--- src/rtl/discrete_audio_pkg.sv ---
// Shared types, constants and the output saturation helper for the discrete
// sound generator audio path.
package discrete_audio_pkg;

    typedef logic [15:0]        sample_u_t;
    typedef logic signed [15:0] sample_s_t;

    typedef enum logic [1:0] {
        IDLE,
        ACCUM,
        FILTER,
        OUTPUT
    } mixer_state_t;

    localparam int         SAT_MAX    = 32767;
    localparam int         SAT_MIN    = -32768;
    localparam logic [7:0] GAIN_UNITY = 8'h80;

    // Signed width of the filter datapath: 20-bit unsigned mix plus a sign bit.
    localparam int FILT_W = 21;

    function automatic sample_s_t sat16(input logic signed [FILT_W-1:0] v);
        if (v > FILT_W'(SAT_MAX)) begin
            sat16 = sample_s_t'(SAT_MAX);
        end else if (v < FILT_W'(SAT_MIN)) begin
            sat16 = sample_s_t'(SAT_MIN);
        end else begin
            sat16 = v[15:0];
        end
    endfunction

endpackage

--- src/rtl/discrete_mixer_dc_blocker.sv ---
// One-pole DC blocker: y = x - avg, where avg leaks toward x by 2^-DC_SHIFT
// per update. avg keeps DC_SHIFT fraction bits so small offsets still decay.
module dc_blocker
    import discrete_audio_pkg::*;
#(
    parameter int DC_SHIFT = 8
) (
    input  logic                       clk,
    input  logic                       reset,
    input  logic                       en,
    input  logic signed [FILT_W-1:0]   x,
    output logic signed [FILT_W-1:0]   y,
    output logic signed [20+DC_SHIFT-1:0] avg
);

    localparam int AVG_W = 20 + DC_SHIFT;

    logic signed [AVG_W-1:0] avg_next;

    generate
        if (DC_SHIFT == 0) begin : g_bypass
            assign y        = x;
            assign avg_next = '0;
        end else begin : g_block
            localparam int DIFF_W = FILT_W + DC_SHIFT + 1;

            logic signed [DIFF_W-1:0] diff;
            logic signed [DIFF_W-1:0] step;
            logic signed [FILT_W-1:0] avg_int;

            // Both operands are aligned to the fractional scale of avg.
            assign diff     = (DIFF_W'(x) <<< DC_SHIFT) - DIFF_W'(avg);
            assign step     = diff >>> DC_SHIFT;
            assign avg_next = avg + AVG_W'(step);
            assign avg_int  = FILT_W'(avg >>> DC_SHIFT);
            assign y        = x - avg_int;
        end
    endgenerate

    always_ff @(posedge clk) begin
        if (reset) begin
            avg <= '0;
        end else if (en) begin
            avg <= avg_next;
        end
    end

endmodule

--- src/rtl/discrete_mixer.sv ---
// Time-multiplexed gain/sum mixer for the discrete sound channels, followed
// by a DC blocker and signed 16-bit saturation.
module discrete_mixer
    import discrete_audio_pkg::*;
#(
    parameter int NUM_CH   = 4,
    parameter int GAIN_W   = 8,
    parameter int DC_SHIFT = 8
) (
    input  logic                     clk,
    input  logic                     reset,
    input  logic                     clk_48KHz_en,
    input  logic [NUM_CH*16-1:0]     ch_in,
    input  logic [NUM_CH*GAIN_W-1:0] ch_gain,
    input  logic                     mute,
    output logic [15:0]              audio_out,
    output logic                     sample_valid,
    output logic                     overrun
);

    localparam int CNT_W  = (NUM_CH > 1) ? $clog2(NUM_CH) : 1;
    localparam int ACC_W  = 16 + GAIN_W + $clog2(NUM_CH);
    localparam int PROD_W = 16 + GAIN_W;

    mixer_state_t              state;
    logic [CNT_W-1:0]          cnt;
    logic [ACC_W-1:0]          acc;
    logic [NUM_CH*16-1:0]      ch_r;
    logic [NUM_CH*GAIN_W-1:0]  gain_r;

    sample_u_t                 ch_cur;
    logic [GAIN_W-1:0]         gain_cur;
    logic [PROD_W-1:0]         prod;
    logic [ACC_W-1:0]          acc_sh;
    logic                      last_ch;
    logic signed [FILT_W-1:0]  filt_x;
    logic signed [FILT_W-1:0]  filt_y;
    logic signed [20+DC_SHIFT-1:0] dc_avg_unused;

    // The snapshot registers shift down one channel per ACCUM cycle, so the
    // current channel is always in the low slice.
    assign ch_cur   = ch_r[15:0];
    assign gain_cur = gain_r[GAIN_W-1:0];
    assign prod     = PROD_W'(ch_cur) * PROD_W'(gain_cur);
    assign acc_sh   = acc >> 7;
    assign filt_x   = FILT_W'(acc_sh);
    assign last_ch  = (cnt == CNT_W'(NUM_CH - 1));

    dc_blocker #(
        .DC_SHIFT(DC_SHIFT)
    ) u_dc_blocker (
        .clk   (clk),
        .reset (reset),
        .en    (state == FILTER),
        .x     (filt_x),
        .y     (filt_y),
        .avg   (dc_avg_unused)
    );

    always_ff @(posedge clk) begin
        if (reset) begin
            state        <= IDLE;
            cnt          <= '0;
            acc          <= '0;
            ch_r         <= '0;
            gain_r       <= '0;
            audio_out    <= '0;
            sample_valid <= 1'b0;
            overrun      <= 1'b0;
        end else begin
            sample_valid <= 1'b0;
            if (clk_48KHz_en && (state != IDLE)) begin
                overrun <= 1'b1;
            end
            case (state)
                IDLE: begin
                    if (clk_48KHz_en) begin
                        ch_r   <= ch_in;
                        gain_r <= ch_gain;
                        acc    <= '0;
                        cnt    <= '0;
                        state  <= ACCUM;
                    end
                end
                ACCUM: begin
                    acc    <= acc + ACC_W'(prod);
                    ch_r   <= ch_r >> 16;
                    gain_r <= gain_r >> GAIN_W;
                    cnt    <= cnt + CNT_W'(1);
                    if (last_ch) begin
                        state <= FILTER;
                    end
                end
                FILTER: begin
                    // Registered here so the new sample is visible during OUTPUT.
                    audio_out    <= mute ? 16'h0000 : sat16(filt_y);
                    sample_valid <= 1'b1;
                    state        <= OUTPUT;
                end
                OUTPUT: begin
                    state <= IDLE;
                end
                default: begin
                    state <= IDLE;
                end
            endcase
        end
    end

endmodule

--- config.mk ---
export PLATFORM = asap7
export DESIGN_NAME = discrete_mixer
export DESIGN_NICKNAME = d
export VERILOG_FILES = /design/src/rtl/discrete_audio_pkg.sv /design/src/rtl/discrete_mixer_dc_blocker.sv /design/src/rtl/discrete_mixer.sv
export SDC_FILE = /design/constraint.sdc
export NUM_CORES = 1
export LEC_CHECK = 0
export BUFFER_PORTS_ARGS = -buffer_cell BUFx2_ASAP7_75t_R
export CAP_MARGIN = 20
export CELL_PAD_IN_SITES_DETAIL_PLACEMENT = 2
export CELL_PAD_IN_SITES_GLOBAL_PLACEMENT = 2
export CORE_AREA = 0.5 0.5 26.4 26.6
export CORNER = BC
export CTS_CLUSTER_SIZE = 16
export DETAILED_ROUTE_END_ITERATION = 10
export DIE_AREA = 0 0 26.9 27.1
export GPL_ROUTABILITY_DRIVEN = 0
export PLACE_DENSITY = 0.87
export SLEW_MARGIN = 25
export SYNTH_ARGS = -nofsm -noshare
export SYNTH_HDL_FRONTEND = slang
export SYNTH_SLANG_ARGS = --single-unit
--- constraint.sdc ---
# times in ps, capacitances in fF
create_clock -name clk -period 600 [get_ports clk]
set_clock_uncertainty 5 [all_clocks]
set_input_delay 30 -clock clk [delete_from_list [all_inputs] [get_ports clk]]
set_output_delay 30 -clock clk [all_outputs]
set_load 2 [all_outputs]
# After elaboration in Yosys (flattened, before gate mapping)
# Cells that the tools add are included.
dict set report classes {
  addsub 5
  mul 1
  order_cmp 2
  n_eq_ne 6
  n_mux 15
  reduce_logical 6
}
# cell n
set ops {}
lappend ops {{$pmux 64 s2} 1}
lappend ops {{$mux 64} 1}
lappend ops {{$pmux 32 s2} 1}
lappend ops {{$pmux 26 s2} 1}
lappend ops {{$mux 16} 3}
lappend ops {{$mux 32} 1}
lappend ops {{$sub 28x28->29} 1}
lappend ops {{$add 28x21->28} 1}
lappend ops {{$add 26x24->26} 1}
lappend ops {{$mux 26} 1}
lappend ops {{$mul 16x8->24} 1}
lappend ops {{$gt 21x16->1 const B} 1}
lappend ops {{$lt 21x16->1 const B} 1}
lappend ops {{$sub 20x20->21} 1}
lappend ops {{$pmux 2 s4} 1}
lappend ops {{$eq 2x2->1 const B} 3}
lappend ops {{$mux 2} 3}
lappend ops {{$ne 2x2->1 const B} 2}
lappend ops {{$pmux 2 s2} 1}
lappend ops {{$reduce_and 2->1} 2}
lappend ops {{$reduce_bool 2->1} 2}
lappend ops {{$add 2x1->2 const B} 1}
lappend ops {{$eq 2x1->1 const B} 1}
lappend ops {{$logic_not 2->1} 1}
lappend ops {{2 further kinds} 2}
dict set report totals {
  regBits 172
  output_inout_bits 18
  word_cells 44
}

# Depth between registers and ports, before layout
# Gate-level depths: netlist of the first run.
dict set report depth {
  depth_word 5
  mapped_depth 24
  mapped_depth_nobuf 21
}

# Modules after synthesis
# A second synthesis of the first run with hierarchy kept.
dict set report hier_totals {
  cells_unflattened 1950
  area_unflattened_um2 242.786
}
# mod n_inst cells_per_inst area_per_inst_um2 seq_area_each_um2
set by_module_without_submodules {}
lappend by_module_without_submodules {discrete_mixer 1 1244 159.330 41.990}
lappend by_module_without_submodules {dc_blocker 1 706 83.456 8.165}

# Worst setup path before layout of the first run
# OpenSTA, ideal clock, no wires.
dict set report synth_path {
  path_type {reg2reg}
  startpoint {register gain_r[0]}
  endpoint {register acc[24]}
  setup_time_ps 15.3
  arrival_ps 606.2
  setup_slack_ps -26.5
  stages_incl_launch_ff 23
  n_path_buf 2
  period_less_slack_ps 626.5
  path_cell_list {DFFHQNx1 BUFx2 BUFx2 OR2x2 FAx1 FAx1 XOR2x2 FAx1 INVx1 FAx1 MAJx2 OA221x2 OR5x1 NAND3x1 AOI211x1 OR3x1 OAI22x1 OA211x2 AO21x1 AO21x1 AO22x1 AND4x1 AO221x1}
}
dict set report synth_via {
  elab_chain_len 3
}
# element line
set synth_rtl {}
lappend synth_rtl {{from (decl)} discrete_mixer.sv:29} ;# logic [NUM_CH*GAIN_W-1:0] gain_r;
lappend synth_rtl {{from (signal assigned)} discrete_mixer.sv:79} ;# gain_r <= ch_gain;
lappend synth_rtl {{from (signal assigned)} discrete_mixer.sv:88} ;# gain_r <= gain_r >> GAIN_W;
lappend synth_rtl {{$mul 16x8->24} discrete_mixer.sv:44} ;# assign prod = PROD_W'(ch_cur) * PROD_W'(gain_cur);
lappend synth_rtl {{$add 26x24->26} discrete_mixer.sv:86} ;# acc <= acc + ACC_W'(prod);
lappend synth_rtl {{$pmux 26 s2} discrete_mixer.sv:75} ;# case (state)
lappend synth_rtl {{to (signal assigned)} discrete_mixer.sv:86}
lappend synth_rtl {{to (decl)} discrete_mixer.sv:27} ;# logic [ACC_W-1:0] acc;
# Every way passes these cells.
# A chain may end at the register's enable or synchronous reset.

# Worst setup path in the final report of the first run
# Same ends and word-level chain as after synthesis.

==> summary.md, run 1 <==
| Metric | Value |
|---|---|
| Run status | finished with violations |
| Failing checks | setup timing |
| Fin Setup TNS | -5.545 ps |
| Port bufs | between 100 and 150 |
| Buf/Inv on CP | 4 |
| IO Pins | ~120 |
| CP most frequent cell | FAx1 |
| RSZ-0062 raised after global routing | true |
| Worst EP required | approximately 650 ps |
| Worst Hold Slack | 2.140 ps |
| N_diodes | 0 |
| Layout Nets | ~2500 |
| Worst slew margin | a little under a third |
| Crit end category | flip-flop |
| Max cap viols | 0 |
| DP Area | roughly 250 sq um |
| Cell Pwr Density | around 10000 mW/mm^2 |
| Power Total | roughly 2.8 mW |
| Pin count of the biggest net entering global routing | just over 90 |
| First-pass GRT wire length | approximately 11000 um |
| Clock Pin Slew Worst Setup and Hold Paths | around 13 ps |
| Post-synthesis cell type count | 50 |
| CP peak stage delay | roughly 49 ps |
| Hold WC Path Type | input port to flip-flop |
| Synth Flop Type | DFFHQNx1 |
| R2r setup slk | -5 ps |
| Die width | roughly 27 um |
| Worst R2R Start | gain_r[0] |
| Final worst slack | -4.703 ps |
| Syn avg cell area | approximately 0.12 sq um |
| Core area | around 670 sq um |
| Pre-CTS setup slack | -18.52 ps |
| Finished Cell Area | 282.6 sq um |
| Maximum clock rate | between 1500 and 2000 MHz |
| Vias per cell | 7.792 |
| Area delta synth->final | 15.64% |
| Overflow after GRT | 0 |
| Post-DP HPWL | roughly 4700 um |
| CTS max path bufs | 2 |
| Startpoint types | flip-flop |
| Worst EP arrival | 652 ps |
| R2r endpoint | acc[24] |
| R2R depth | 22 |
| DRT Wirelength | slightly below 8000 um |
| Initial DRC count | 481 |
| Crit Path Class | flip-flop to flip-flop |
| Die area | between 700 and 800 sq um |
| Leak | around 190 nW |
| Slowest-stage cell, CP | FAx1 |
| Via total after detailed routing | ~20000 |
| Maximum VDD drop | about 0.0035 V |
| Drt drc | 0 |
| Max-slew violation count | 0 |
| Worst-Skew Late Latency | between 70 and 80 ps |
| Vias in the first global route | approximately 19000 |
| Share of layout cells above drive strength 1 | 46.78% |
| Total GRT Usage | between 10% and 20% |
| Final setup viols | 2 |
| Crit-path cells | BUFx6f > BUFx12f > OR2x2 > FAx1 > FAx1 > INVx1 > FAx1 > INVx1 > FAx1 > OA211x2 > AO21x2 > OR5x1 > NAND3x1 > AOI211x1 > OR3x1 > OAI22x1 > OA211x2 > OA21x2 > AO21x1 > AO22x2 > AND4x1 > AO221x1 |
| Min Tclk post-route | just over 600 ps |
| Mapped cell area | roughly 240 sq um |
| Detailed Routing Iterations Pass 1 | 4 |
| Final period utilization | 100.8% |
| CTS tree | built |
| CP endpoint | acc[24] |
| DRT antenna net count | 0 |
| Critical Path Source | gain_r[0] |
| Synthesis warning total | 1 |
| Yosys reg bits | approximately 170 |
| WL per Instance | 3.073 um |
| Hold Vio Cnt, Final | 0 |
| CTS root buf | BUFx8 |
| Crit path max-delay family | compound AO/OA/AOI/OAI gates |
| Initial Util | a little over a third |
| Crit-path max FO | 9 |
| Logic depth of the worst setup path including buffers | 22 |
| Syn Inst Count | between 1500 and 2000 |
| Syn Nets | 2167 |
| Number of CTS-inserted buffers | 17 |
| Synth async-reset ratio | 0% |
| Die height | between 20 and 30 um |
| Sequential element share of the synthesized area | between 20% and 30% |
| H-tree Lvls | 4 |
| Floorplan row count | 96 |
| Worst Tran Pin Value | 223.9 ps |
| # clock sinks | between 150 and 200 |
[timing repair]
| action | 4_1_cts | 5_1_grt |
|---|---|---|
| setup endpoints to repair | 2 | 4 |
| pin swaps | 13 | 32 |
| setup buffers | 7 | 23 |
| hold endpoints to repair | 97 | 38 |
| gates resized for setup | 1 | 7 |
| hold buffers | 179 | 33 |
[kinds of logic after synthesis]
family | after synthesis | share of synthesized area (%)
and+or+nand+nor | 638 | 23.61
AOI/OAI and AO/OA | 491 | 26.54
buffers and inverters | 367 | 8.603
DFF | 172 | 20.52
xor gates and xnor gates | 152 | 9.999
adders and majority gates | 141 | 10.73
[worst min path at each step]
stage	from	to	slack, ps	cells past startpoint
6_report	ch_in[25]	ch_r[25]	2	5
5_1_grt	ch_in[25]	ch_r[25]	-2	5
4_1_cts	ch_gain[5]	gain_r[5]	0.08	4
3_5_place_dp	overrun	overrun	32	1
3_3_place_gp	overrun	overrun	32	1
2_1_floorplan	clk_48KHz_en	overrun	25	2
[worst register-to-register path, delay by kind of cell (launching register included)]
| kind | cells | stage delay [ps] |
|---|---|---|
| flops | 1 | 47 |
| buf+inv | 4 | 64 |
| fa+ha+maj | 4 | 174 |
| compound gates | 9 | 175 |
| simple gates | 5 | 121 |
[state kept, by name, summed over array words and instances (netlist names)]
register / cells
acc: 26
overrun: 1
state: 2
audio_out: 16
cnt: 2
ch_r: 64
gain_r: 32
u_dc_blocker.avg: 28
sample_valid: 1
[stage by stage]
step                      cells  utilization (%)
after floorplan            1961                -
after global placement     2231            37.94
after detailed placement   2231            37.94
after CTS                  2448            41.49
after global routing       2505            42.24
final                      2505            42.24
[area by class of cell]
class | count | area [sq um]
fillers | 4110 | 386.4
clock inverters | 13 | 3.937
clock buffers | 19 | 6.182
repair buffers | 411 | 31.99
multi-input cells | 1422 | 173.3
flip-flops and latches | 172 | 50.23
inverters | 227 | 9.944
well taps | 241 | 7.028
[synth_stat cells, types with 6 or more instances]
cell type	n	share of area (%)
INVx1	227	4.1
DFFHQNx1	172	21
NAND2x1	152	5.4
AND2x2	137	4.9
BUFx2	123	3.7
XNOR2x2	110	7.2
OA211x2	108	5.2
FAx1	106	8.9
NOR2x1	100	3.6
AOI211x1	90	6.4
OR2x2	89	3.2
OR3x1	55	2.0
AO21x1	52	1.9
OA21x2	49	2.0
AO22x1	38	2.0
XOR2x2	38	2.5
AND3x1	37	1.3
MAJx2	35	1.9
OAI21x1	33	1.6
AO32x1	26	1.2
AND4x1	23	0.96
OAI22x1	23	1.4
AOI21x1	18	0.86
AO221x1	11	0.66
AOI22x1	11	0.66
OR4x1	11	0.46
AO31x2	9	0.86
BUFx6f	8	0.48
OR5x1	7	0.33
AND4x2	6	0.29
OA31x2	6	0.54
[power breakdown]
| group | leakage [nW] | switching, mW | total [mW] | internal [mW] |
|---|---|---|---|---|
| combinational | 155 | 0.889 | 1.74 | 0.854 |
| sequential | 28.2 | 0.0387 | 0.514 | 0.475 |
| clock | 8.08 | 0.250 | 0.581 | 0.330 |
[metal layers]
metal  wire length, um  share of wire, %  global-route usage [%]  vias up
M1                   -                 -                       -     7024
M2                2761                36                   25.02    11460
M3                4357                57                   27.84      921
M4                 390               5.1                   1.968      120
M5                 189               2.5                   1.959        0
M6                   0                 0                       0        0
M7                   0                 0                       0        -
[cell usage in the layout (no fill, tap or decap), types with 55 or more instances in the layout]
master	instances
AND2x2	137
AOI211x1	90
BUFx2	328
BUFx3	74
DFFHQNx1	167
FAx1	106
INVx1	226
NAND2x1	151
NOR2x1	100
OA211x2	108
OR2x2	89
OR3x1	55
XNOR2x2	110
(Power assumes the default switching activity.)
==> run 2: changes to the inputs <==
--- a/config.mk
+++ b/config.mk
@@ -15,7 +15,7 @@
 export DETAILED_ROUTE_END_ITERATION = 10
 export DIE_AREA = 0 0 26.9 27.1
 export GPL_ROUTABILITY_DRIVEN = 0
-export PLACE_DENSITY = 0.87
+export PLACE_DENSITY = 0.82
 export SLEW_MARGIN = 25
 export SYNTH_ARGS = -nofsm -noshare
 export SYNTH_HDL_FRONTEND = slang
==> summary.md, run 2 (synthesis gave the netlist of run 1 again) <==
| Metric | Value |
|---|---|
| Routed wl M4 | 356 um (-8.7%) |
| Die width | 26.90 um (unchanged) |
| Pre-CTS setup slack | -11.09 ps (+7.431 ps) |
| Initial Util | 36.53% (unchanged) |
| CP most frequent cell | FAx1 |
| Leak | 191.8 nW (+0.34%) |
| Worst EP arrival | 642 ps (-10 ps) |
| Final worst slack | 4.955 ps (+9.658 ps) |
| Layout Nets | 2475 (+0.73%) |
| Worst Tran Pin Value | 219.0 ps (-4.887 ps) |
| Power Total | 2.795 mW (-1.5%) |
| Clk pwr share | 19.1% (-1.4 points) |
| DP Area | 253.8 sq um (about the same) |
| # clock sinks | 172 (unchanged) |
| N_diodes | 0 (unchanged) |
| Overflow after GRT | 0 (unchanged) |
| Area delta synth->final | 15.76% |
| Core area | 669.0 sq um (unchanged) |
| Top reg by flops | ch_r |
| Cell Pwr Density | 9880 mW/mm^2 (-1.6%) |
| Reg area | 50.24 sq um (about the same) |
| Pin count of the biggest net entering global routing | 91 (unchanged) |
| DRT Wirelength | 7290 um (-5.3%) |
| Worst slew margin | 31.56% (+1.5 points) |
| Floorplan row count | 96 (unchanged) |
| First-pass GRT wire length | 10600 um (-2.7%) |
| Final Util | 42.29% (+0.046 points) |
| Share of layout cells above drive strength 1 | 47.17% (+0.40 points) |
| Pint | 1.646 mW (-0.78%) |
| Clock Pin Slew Worst Setup and Hold Paths | 13 ps (about the same) |
| Slowest-stage cell, CP | FAx1 |
| CTS tree | built |
| Final period utilization | 99.17% (-1.6 points) |
| IO Pins | 118 (unchanged) |
| Run status | finished, final reports clean |
| WL per Instance | 2.891 um (-6.0%) |
| Hold WC Path Type | input port to flip-flop |
| Via total after detailed routing | 19290 (-1.2%) |
| Hold Vio Cnt, Final | 0 (unchanged) |
| Final setup viols | 0 (-2) |
| Crit Path Class | flip-flop to flip-flop |
| Worst-Skew Late Latency | 77 ps (+4 ps) |
| Crit-path cells | BUFx3 > BUFx6f > NOR2x1 > XNOR2x2 > XNOR2x2 > FAx1 > INVx1 > FAx1 > INVx1 > FAx1 > OA211x2 > AO21x2 > OR5x1 > NAND3x1 > AOI211x1 > OR3x1 > OAI22x1 > OA211x2 > OA21x2 > AO21x1 > AO22x1 > AND4x1 > AO221x1 |
| Post-DP HPWL | 4740 um (+0.37%) |
| RSZ-0062 raised after global routing | true |
| Worst Hold Slack | 1.808 ps (-0.3324 ps) |
| DRT antenna net count | 0 (unchanged) |
| Fin Setup TNS | 0 ps (+5.545 ps) |
| Worst EP required | 647 ps (about the same) |
| Crit-path max FO | 5 (-4) |
| Part of the power in registers | 18.3% (+0.2 points) |
| Crit end category | flip-flop |
| Die height | 27.10 um (unchanged) |
| Finished Cell Area | 282.9 sq um (+0.11%) |
| Multi-input logic area | 173.3 sq um (about the same) |
| CTS max path bufs | 2 (unchanged) |
| Net Sw Power | 1.149 mW (-2.5%) |
| Vias in the first global route | 18800 (-0.54%) |
| Maximum clock rate | 1681 MHz (+1.6%) |
| Number of CTS-inserted buffers | 17 (unchanged) |
| Drt drc | 0 (unchanged) |
| CP peak stage delay | 50 ps (about the same) |
| DR WL M3 | 4100 um (-5.9%) |
| Initial DRC count | 362 (-25%) |
| Port bufs | 117 (unchanged) |
| H-tree Lvls | 4 (unchanged) |
| Maximum VDD drop | 0.003636 V (+4.0%) |
| Wl on M2 | 2732 um (-1.1%) |
| Max reg flops | 64 (unchanged) |
| Filler cells | 4116 (+0.15%) |
| Total GRT Usage | 11.45% (-0.42 points) |
| Logic pwr share | 62.6% (+1.2 points) |
| Max cap viols | 0 (unchanged) |
| Die area | 729.0 sq um (unchanged) |
| Detailed Routing Iterations Pass 1 | 3 (-1) |
| Commonest non-fill, non-tap cells in the layout | BUFx2, INVx1, DFFHQNx1 |
| CTS root buf | BUFx8 |
| Vias per cell | 7.647 (-1.9%) |
| Max-slew violation count | 0 (unchanged) |
| Min Tclk post-route | 595.0 ps (-9.658 ps) |
| Largest regs | ch_r x64, gain_r x32, u_dc_blocker.avg x28 |
| Sw Share | 41.10% (-0.43 points) |
| Most common cell after layout, fill and taps aside | BUFx2 |
| Cell Count, Final, Fillers Out | 2522 (+0.68%) |
| Dpl cells | 2231 (unchanged) |
| Startpoint types | flip-flop |
## run 2: what timing repair did
item,in CTS,in global routing
pin swaps,8,39
endpoints found under the hold margin,99,12
setup buffers,7,31
resized for setup,2,16
setup endpoints to repair,2,3
hold buffers,209,12
## run 2: power by group through the flow
stage | Sequential [mW] | Combinational (mW) | Clock (mW)
after CTS | 0.509 | 1.71 | 0.532
after global routing | 0.513 | 1.81 | 0.548
final | 0.512 | 1.75 | 0.533
after global placement | 0.521 | 1.64 | 0
after detailed placement | 0.522 | 1.66 | 0
after floorplan | 0.509 | 1.53 | 0
## run 2: area by class of cell
cell class / count / share of cell area [%]
clock inverters: 12 / 1.010
multi-input cells: 1422 / 61.25
inverters: 227 / 3.515
clock buffers: 19 / 2.072
flip-flops and latches: 172 / 17.76
well taps: 241 / 2.484
repair buffers: 429 / 11.91
## run 2: metal layers
layer / vias to the layer above / part of all wire, % / GRT usage, %
M3: 769 / 56 / 26.81
M4: 89 / 4.9 / 1.831
M2: 11360 / 37 / 24.55
M7: - / 0 / 0
M5: 0 / 1.4 / 1.569
M6: 0 / 0 / 0
M1: 7064 / - / -
## run 2: worst paths after layout
check              from   endpoint  slack (ps)  cells past startpoint
min reg2reg    ch_r[21]   ch_r[21]          35                      1
min          ch_gain[4]  gain_r[4]           2                      5
max reg2reg     ch_r[3]    acc[24]           5                     23
max             ch_r[3]    acc[24]           5                     23
## run 2: critical path, delay by kind of cell, from the launching register on
family	cells	cell delay, ps
buffers and inverters	4	60
and+or+nand+nor	5	116
DFF	1	49
xor gates and xnor gates	2	52
adders and majority gates	3	110
AOI/OAI and AO/OA	9	175
==> run 3: changes to the inputs <==
--- a/config.mk
+++ b/config.mk
@@ -5,17 +5,18 @@
 export SDC_FILE = /design/constraint.sdc
 export NUM_CORES = 1
 export LEC_CHECK = 0
+export ABC_AREA = 1
 export BUFFER_PORTS_ARGS = -buffer_cell BUFx2_ASAP7_75t_R
 export CAP_MARGIN = 20
 export CELL_PAD_IN_SITES_DETAIL_PLACEMENT = 2
 export CELL_PAD_IN_SITES_GLOBAL_PLACEMENT = 2
-export CORE_AREA = 0.5 0.5 26.4 26.6
+export CORE_AREA = 0.5 0.5 25.4 25.6
 export CORNER = BC
 export CTS_CLUSTER_SIZE = 16
 export DETAILED_ROUTE_END_ITERATION = 10
-export DIE_AREA = 0 0 26.9 27.1
+export DIE_AREA = 0 0 25.9 26.1
 export GPL_ROUTABILITY_DRIVEN = 0
-export PLACE_DENSITY = 0.82
+export PLACE_DENSITY = 0.87
 export SLEW_MARGIN = 25
 export SYNTH_ARGS = -nofsm -noshare
 export SYNTH_HDL_FRONTEND = slang
==> constraint.sdc (replaced) <==
# times in ps, capacitances in fF
create_clock -name clk -period 665 [get_ports clk]
set_clock_uncertainty 5 [all_clocks]
set_input_delay 33.25 -clock clk [delete_from_list [all_inputs] [get_ports clk]]
set_output_delay 33.25 -clock clk [all_outputs]
set_load 2 [all_outputs]
==> summary.md, run 3 <==
| Metric | Value |
|---|---|
| Syn avg cell area | 0.1142 sq um (-8.4%) |
| Via total after detailed routing | 18570 (-3.7%) |
| Mapped cell area | 244.7 sq um (+0.14%) |
| Fin Setup TNS | 0 ps (unchanged) |
| Synth Flop Type | DFFHQNx1 |
| Initial DRC count | 352 (-2.8%) |
| Max cap viols | 0 (unchanged) |
| Crit-path cells | INVx1 > BUFx3 > NAND2x1 > FAx1 > FAx1 > INVx1 > FAx1 > INVx1 > FAx1 > NOR2x1 > NOR2x1 > INVx1 > NOR2x1 > AO221x1 > AO21x1 > AO21x1 > AO21x1 > AO21x1 > AND2x2 > AO21x1 > AO21x1 > AOI21x1 |
| Worst EP required | 708 ps (+61 ps) |
| Commonest non-fill, non-tap cells in the layout | INVx1, NOR2x1, BUFx2 |
| Sequential element share of the synthesized area | 20.49% (-0.028 points) |
| Syn Nets | 2349 (+8.4%) |
| Pin count of the biggest net entering global routing | 144 (+58%) |
| Worst-Skew Late Latency | 70 ps (-7 ps) |
| Crit Path Class | flip-flop to flip-flop |
| Layout Nets | 2531 (+2.3%) |
| Post-synthesis cell type count | 40 (-20%) |
| Cell Pwr Density | 9208 mW/mm^2 (-6.8%) |
| Synth async-reset ratio | 0% (unchanged) |
| Final worst slack | 86.44 ps (+81.49 ps) |
| Power Total | 2.510 mW (-10%) |
| Startpoint types | flip-flop |
| Die width | 25.90 um (-3.7%) |
| H-tree Lvls | 4 (unchanged) |
| Synth top cells by count | INVx1, NOR2x1, NAND2x1 |
| CTS tree | built |
| Crit-path max FO | 11 (+6) |
| DRT Wirelength | 6764 um (-7.2%) |
| Hold WC Path Type | input port to flip-flop |
| Max reg flops | 64 (unchanged) |
| Largest regs | ch_r x64, gain_r x32, u_dc_blocker.avg x28 |
| CP peak stage delay | 53 ps (+3 ps) |
| N_diodes | 0 (unchanged) |
| CTS max path bufs | 2 (unchanged) |
| Post-DP HPWL | 4899 um (+3.4%) |
| Yosys reg bits | 172 (unchanged) |
| Slowest-stage cell, CP | DFFHQNx1 |
| Total GRT Usage | 12.27% (+0.82 points) |
| Detailed Routing Iterations Pass 1 | 4 (+1) |
| WL per Instance | 2.682 um (-7.2%) |
| Most common cell in the netlist | INVx1 |
| Overflow after GRT | 0 (unchanged) |
| Drt drc | 0 (unchanged) |
| Core area | 617.0 sq um (-7.8%) |
| Syn Inst Count | 2143 (+9.3%) |
| Vias per cell | 7.362 (-3.7%) |
| Maximum VDD drop | 0.002998 V (-18%) |
| Final period utilization | 87.00% (-12 points) |
| Crit end category | flip-flop |
| Area delta synth->final | 11.37% |
| Pre-CTS setup slack | 88.50 ps (+99.59 ps) |
| IO Pins | 118 (unchanged) |
| Post-CTS Setup Inserts | 0 (-7) |
| Hold Vio Cnt, Final | 0 (unchanged) |
| Worst slew margin | 27.89% (-3.7 points) |
| Max-slew violation count | 0 (unchanged) |
| CTS root buf | BUFx8 |
| Top reg by flops | ch_r |
| Floorplan row count | 92 (-4.2%) |
| First-pass GRT wire length | 10380 um (-2.1%) |
| Run status | finished, final reports clean |
| Number of CTS-inserted buffers | 17 (unchanged) |
| CP most frequent cell | AO21x1 |
| Die area | 676.0 sq um (-7.3%) |
| Yosys top cell by area | DFFHQNx1 |
| Min Tclk post-route | 578.6 ps (-16.49 ps) |
| Initial Util | 39.66% (+3.1 points) |
| Leak | 185.3 nW (-3.4%) |
| Final setup viols | 0 (unchanged) |
| Die height | 26.10 um (-3.7%) |
| Port bufs | 117 (unchanged) |
| Vias in the first global route | 18800 (unchanged) |
| Worst EP arrival | 621 ps (-21 ps) |
| Synth top area share | 20.49% (-0.028 points) |
| Synthesis warning total | 1 (unchanged) |
| Most common cell after layout, fill and taps aside | INVx1 |
| # clock sinks | 172 (unchanged) |
| RSZ-0062 raised after global routing | false |
| Maximum clock rate | 1728 MHz (+2.9%) |
| Share of layout cells above drive strength 1 | 31.99% (-15 points) |
| Worst Tran Pin Value | 230.8 ps (+11.75 ps) |
| Top post-synthesis cells by area | DFFHQNx1, NOR2x1, FAx1 |
| DRT antenna net count | 0 (unchanged) |
| Filler cells | 4070 (-1.1%) |
| Clock Pin Slew Worst Setup and Hold Paths | 18 ps (+5 ps) |
-- run 3: timing repair --
item                                   4_1_cts  5_1_grt
hold buffers                               134        0
resized for setup                            0        0
endpoints found under the hold margin       97        0
-- run 3: worst paths after layout --
kind,start,to,slack (ps),depth (start not counted)
setup / recovery,gain_r[0],acc[20],86,22
hold / removal,ch_gain[20],gain_r[20],4,4
setup reg to reg,gain_r[0],acc[20],86,22
hold reg to reg,cnt[0],cnt[0],38,1
-- run 3: metal layers --
metal  routed length (um)  vias to the layer above  GRT usage [%]
M4                    372                       87          2.247
M6                      0                        0              0
M2                   2483                    10790          25.48
M7                      0                        -              0
M1                      -                     6938              -
M3                   3802                      749          28.88
M5                    106                        0          2.087
-- run 3: kinds of logic (layout without fill, tap and decap cells) --
kind of cell             Yosys count  count (layout)  synth area share, %
buffers and inverters            426             621                9.074
AND/OR/NAND/NOR                  724             724                27.64
flip-flops                       172             172                20.49
XOR/XNOR                         135             135                8.895
AO/OA/AOI/OAI                    574             574                24.74
adder cells (fa/ha/maj)          112             112                9.163
-- run 3: metrics by stage --
stage	area [sq um]	cells	hold slack, ps	utilization (%)
final	272.5	2522	3.721	44.17
after global placement	252.2	2355	36.83	40.87
after global routing	272.5	2522	1.411	44.17
after CTS	272.2	2521	0.1676	44.12
after floorplan	244.7	2143	33.08	-
after detailed placement	252.2	2355	37.35	40.87
-- run 3: worst max-delay path: cells and delay by family, from the launching register on --
family	cells	cell delay [ps]
AOI/OAI and AO/OA	8	158
adders and majority gates	4	170
buffers and inverters	5	94
DFF	1	53
and+or+nand+nor	5	77
-- run 3: cell type report --
| type | count | area (sq um) | area share, % |
|---|---|---|---|
| tap | 184 | 5.365 | 1.969 |
| timing repair buffer | 267 | 20.11 | 7.377 |
| clock buffer | 20 | 6.619 | 2.429 |
| multi-input combinational | 1545 | 172.4 | 63.25 |
| clock inverter | 12 | 3.660 | 1.343 |
| inverter | 322 | 14.26 | 5.232 |
| sequential | 172 | 50.16 | 18.40 |
-- run 3: where the power goes --
part | switching (mW) | internal [mW]
registers | 0.0372 | 0.425
clock network | 0.223 | 0.315
logic | 0.874 | 0.635
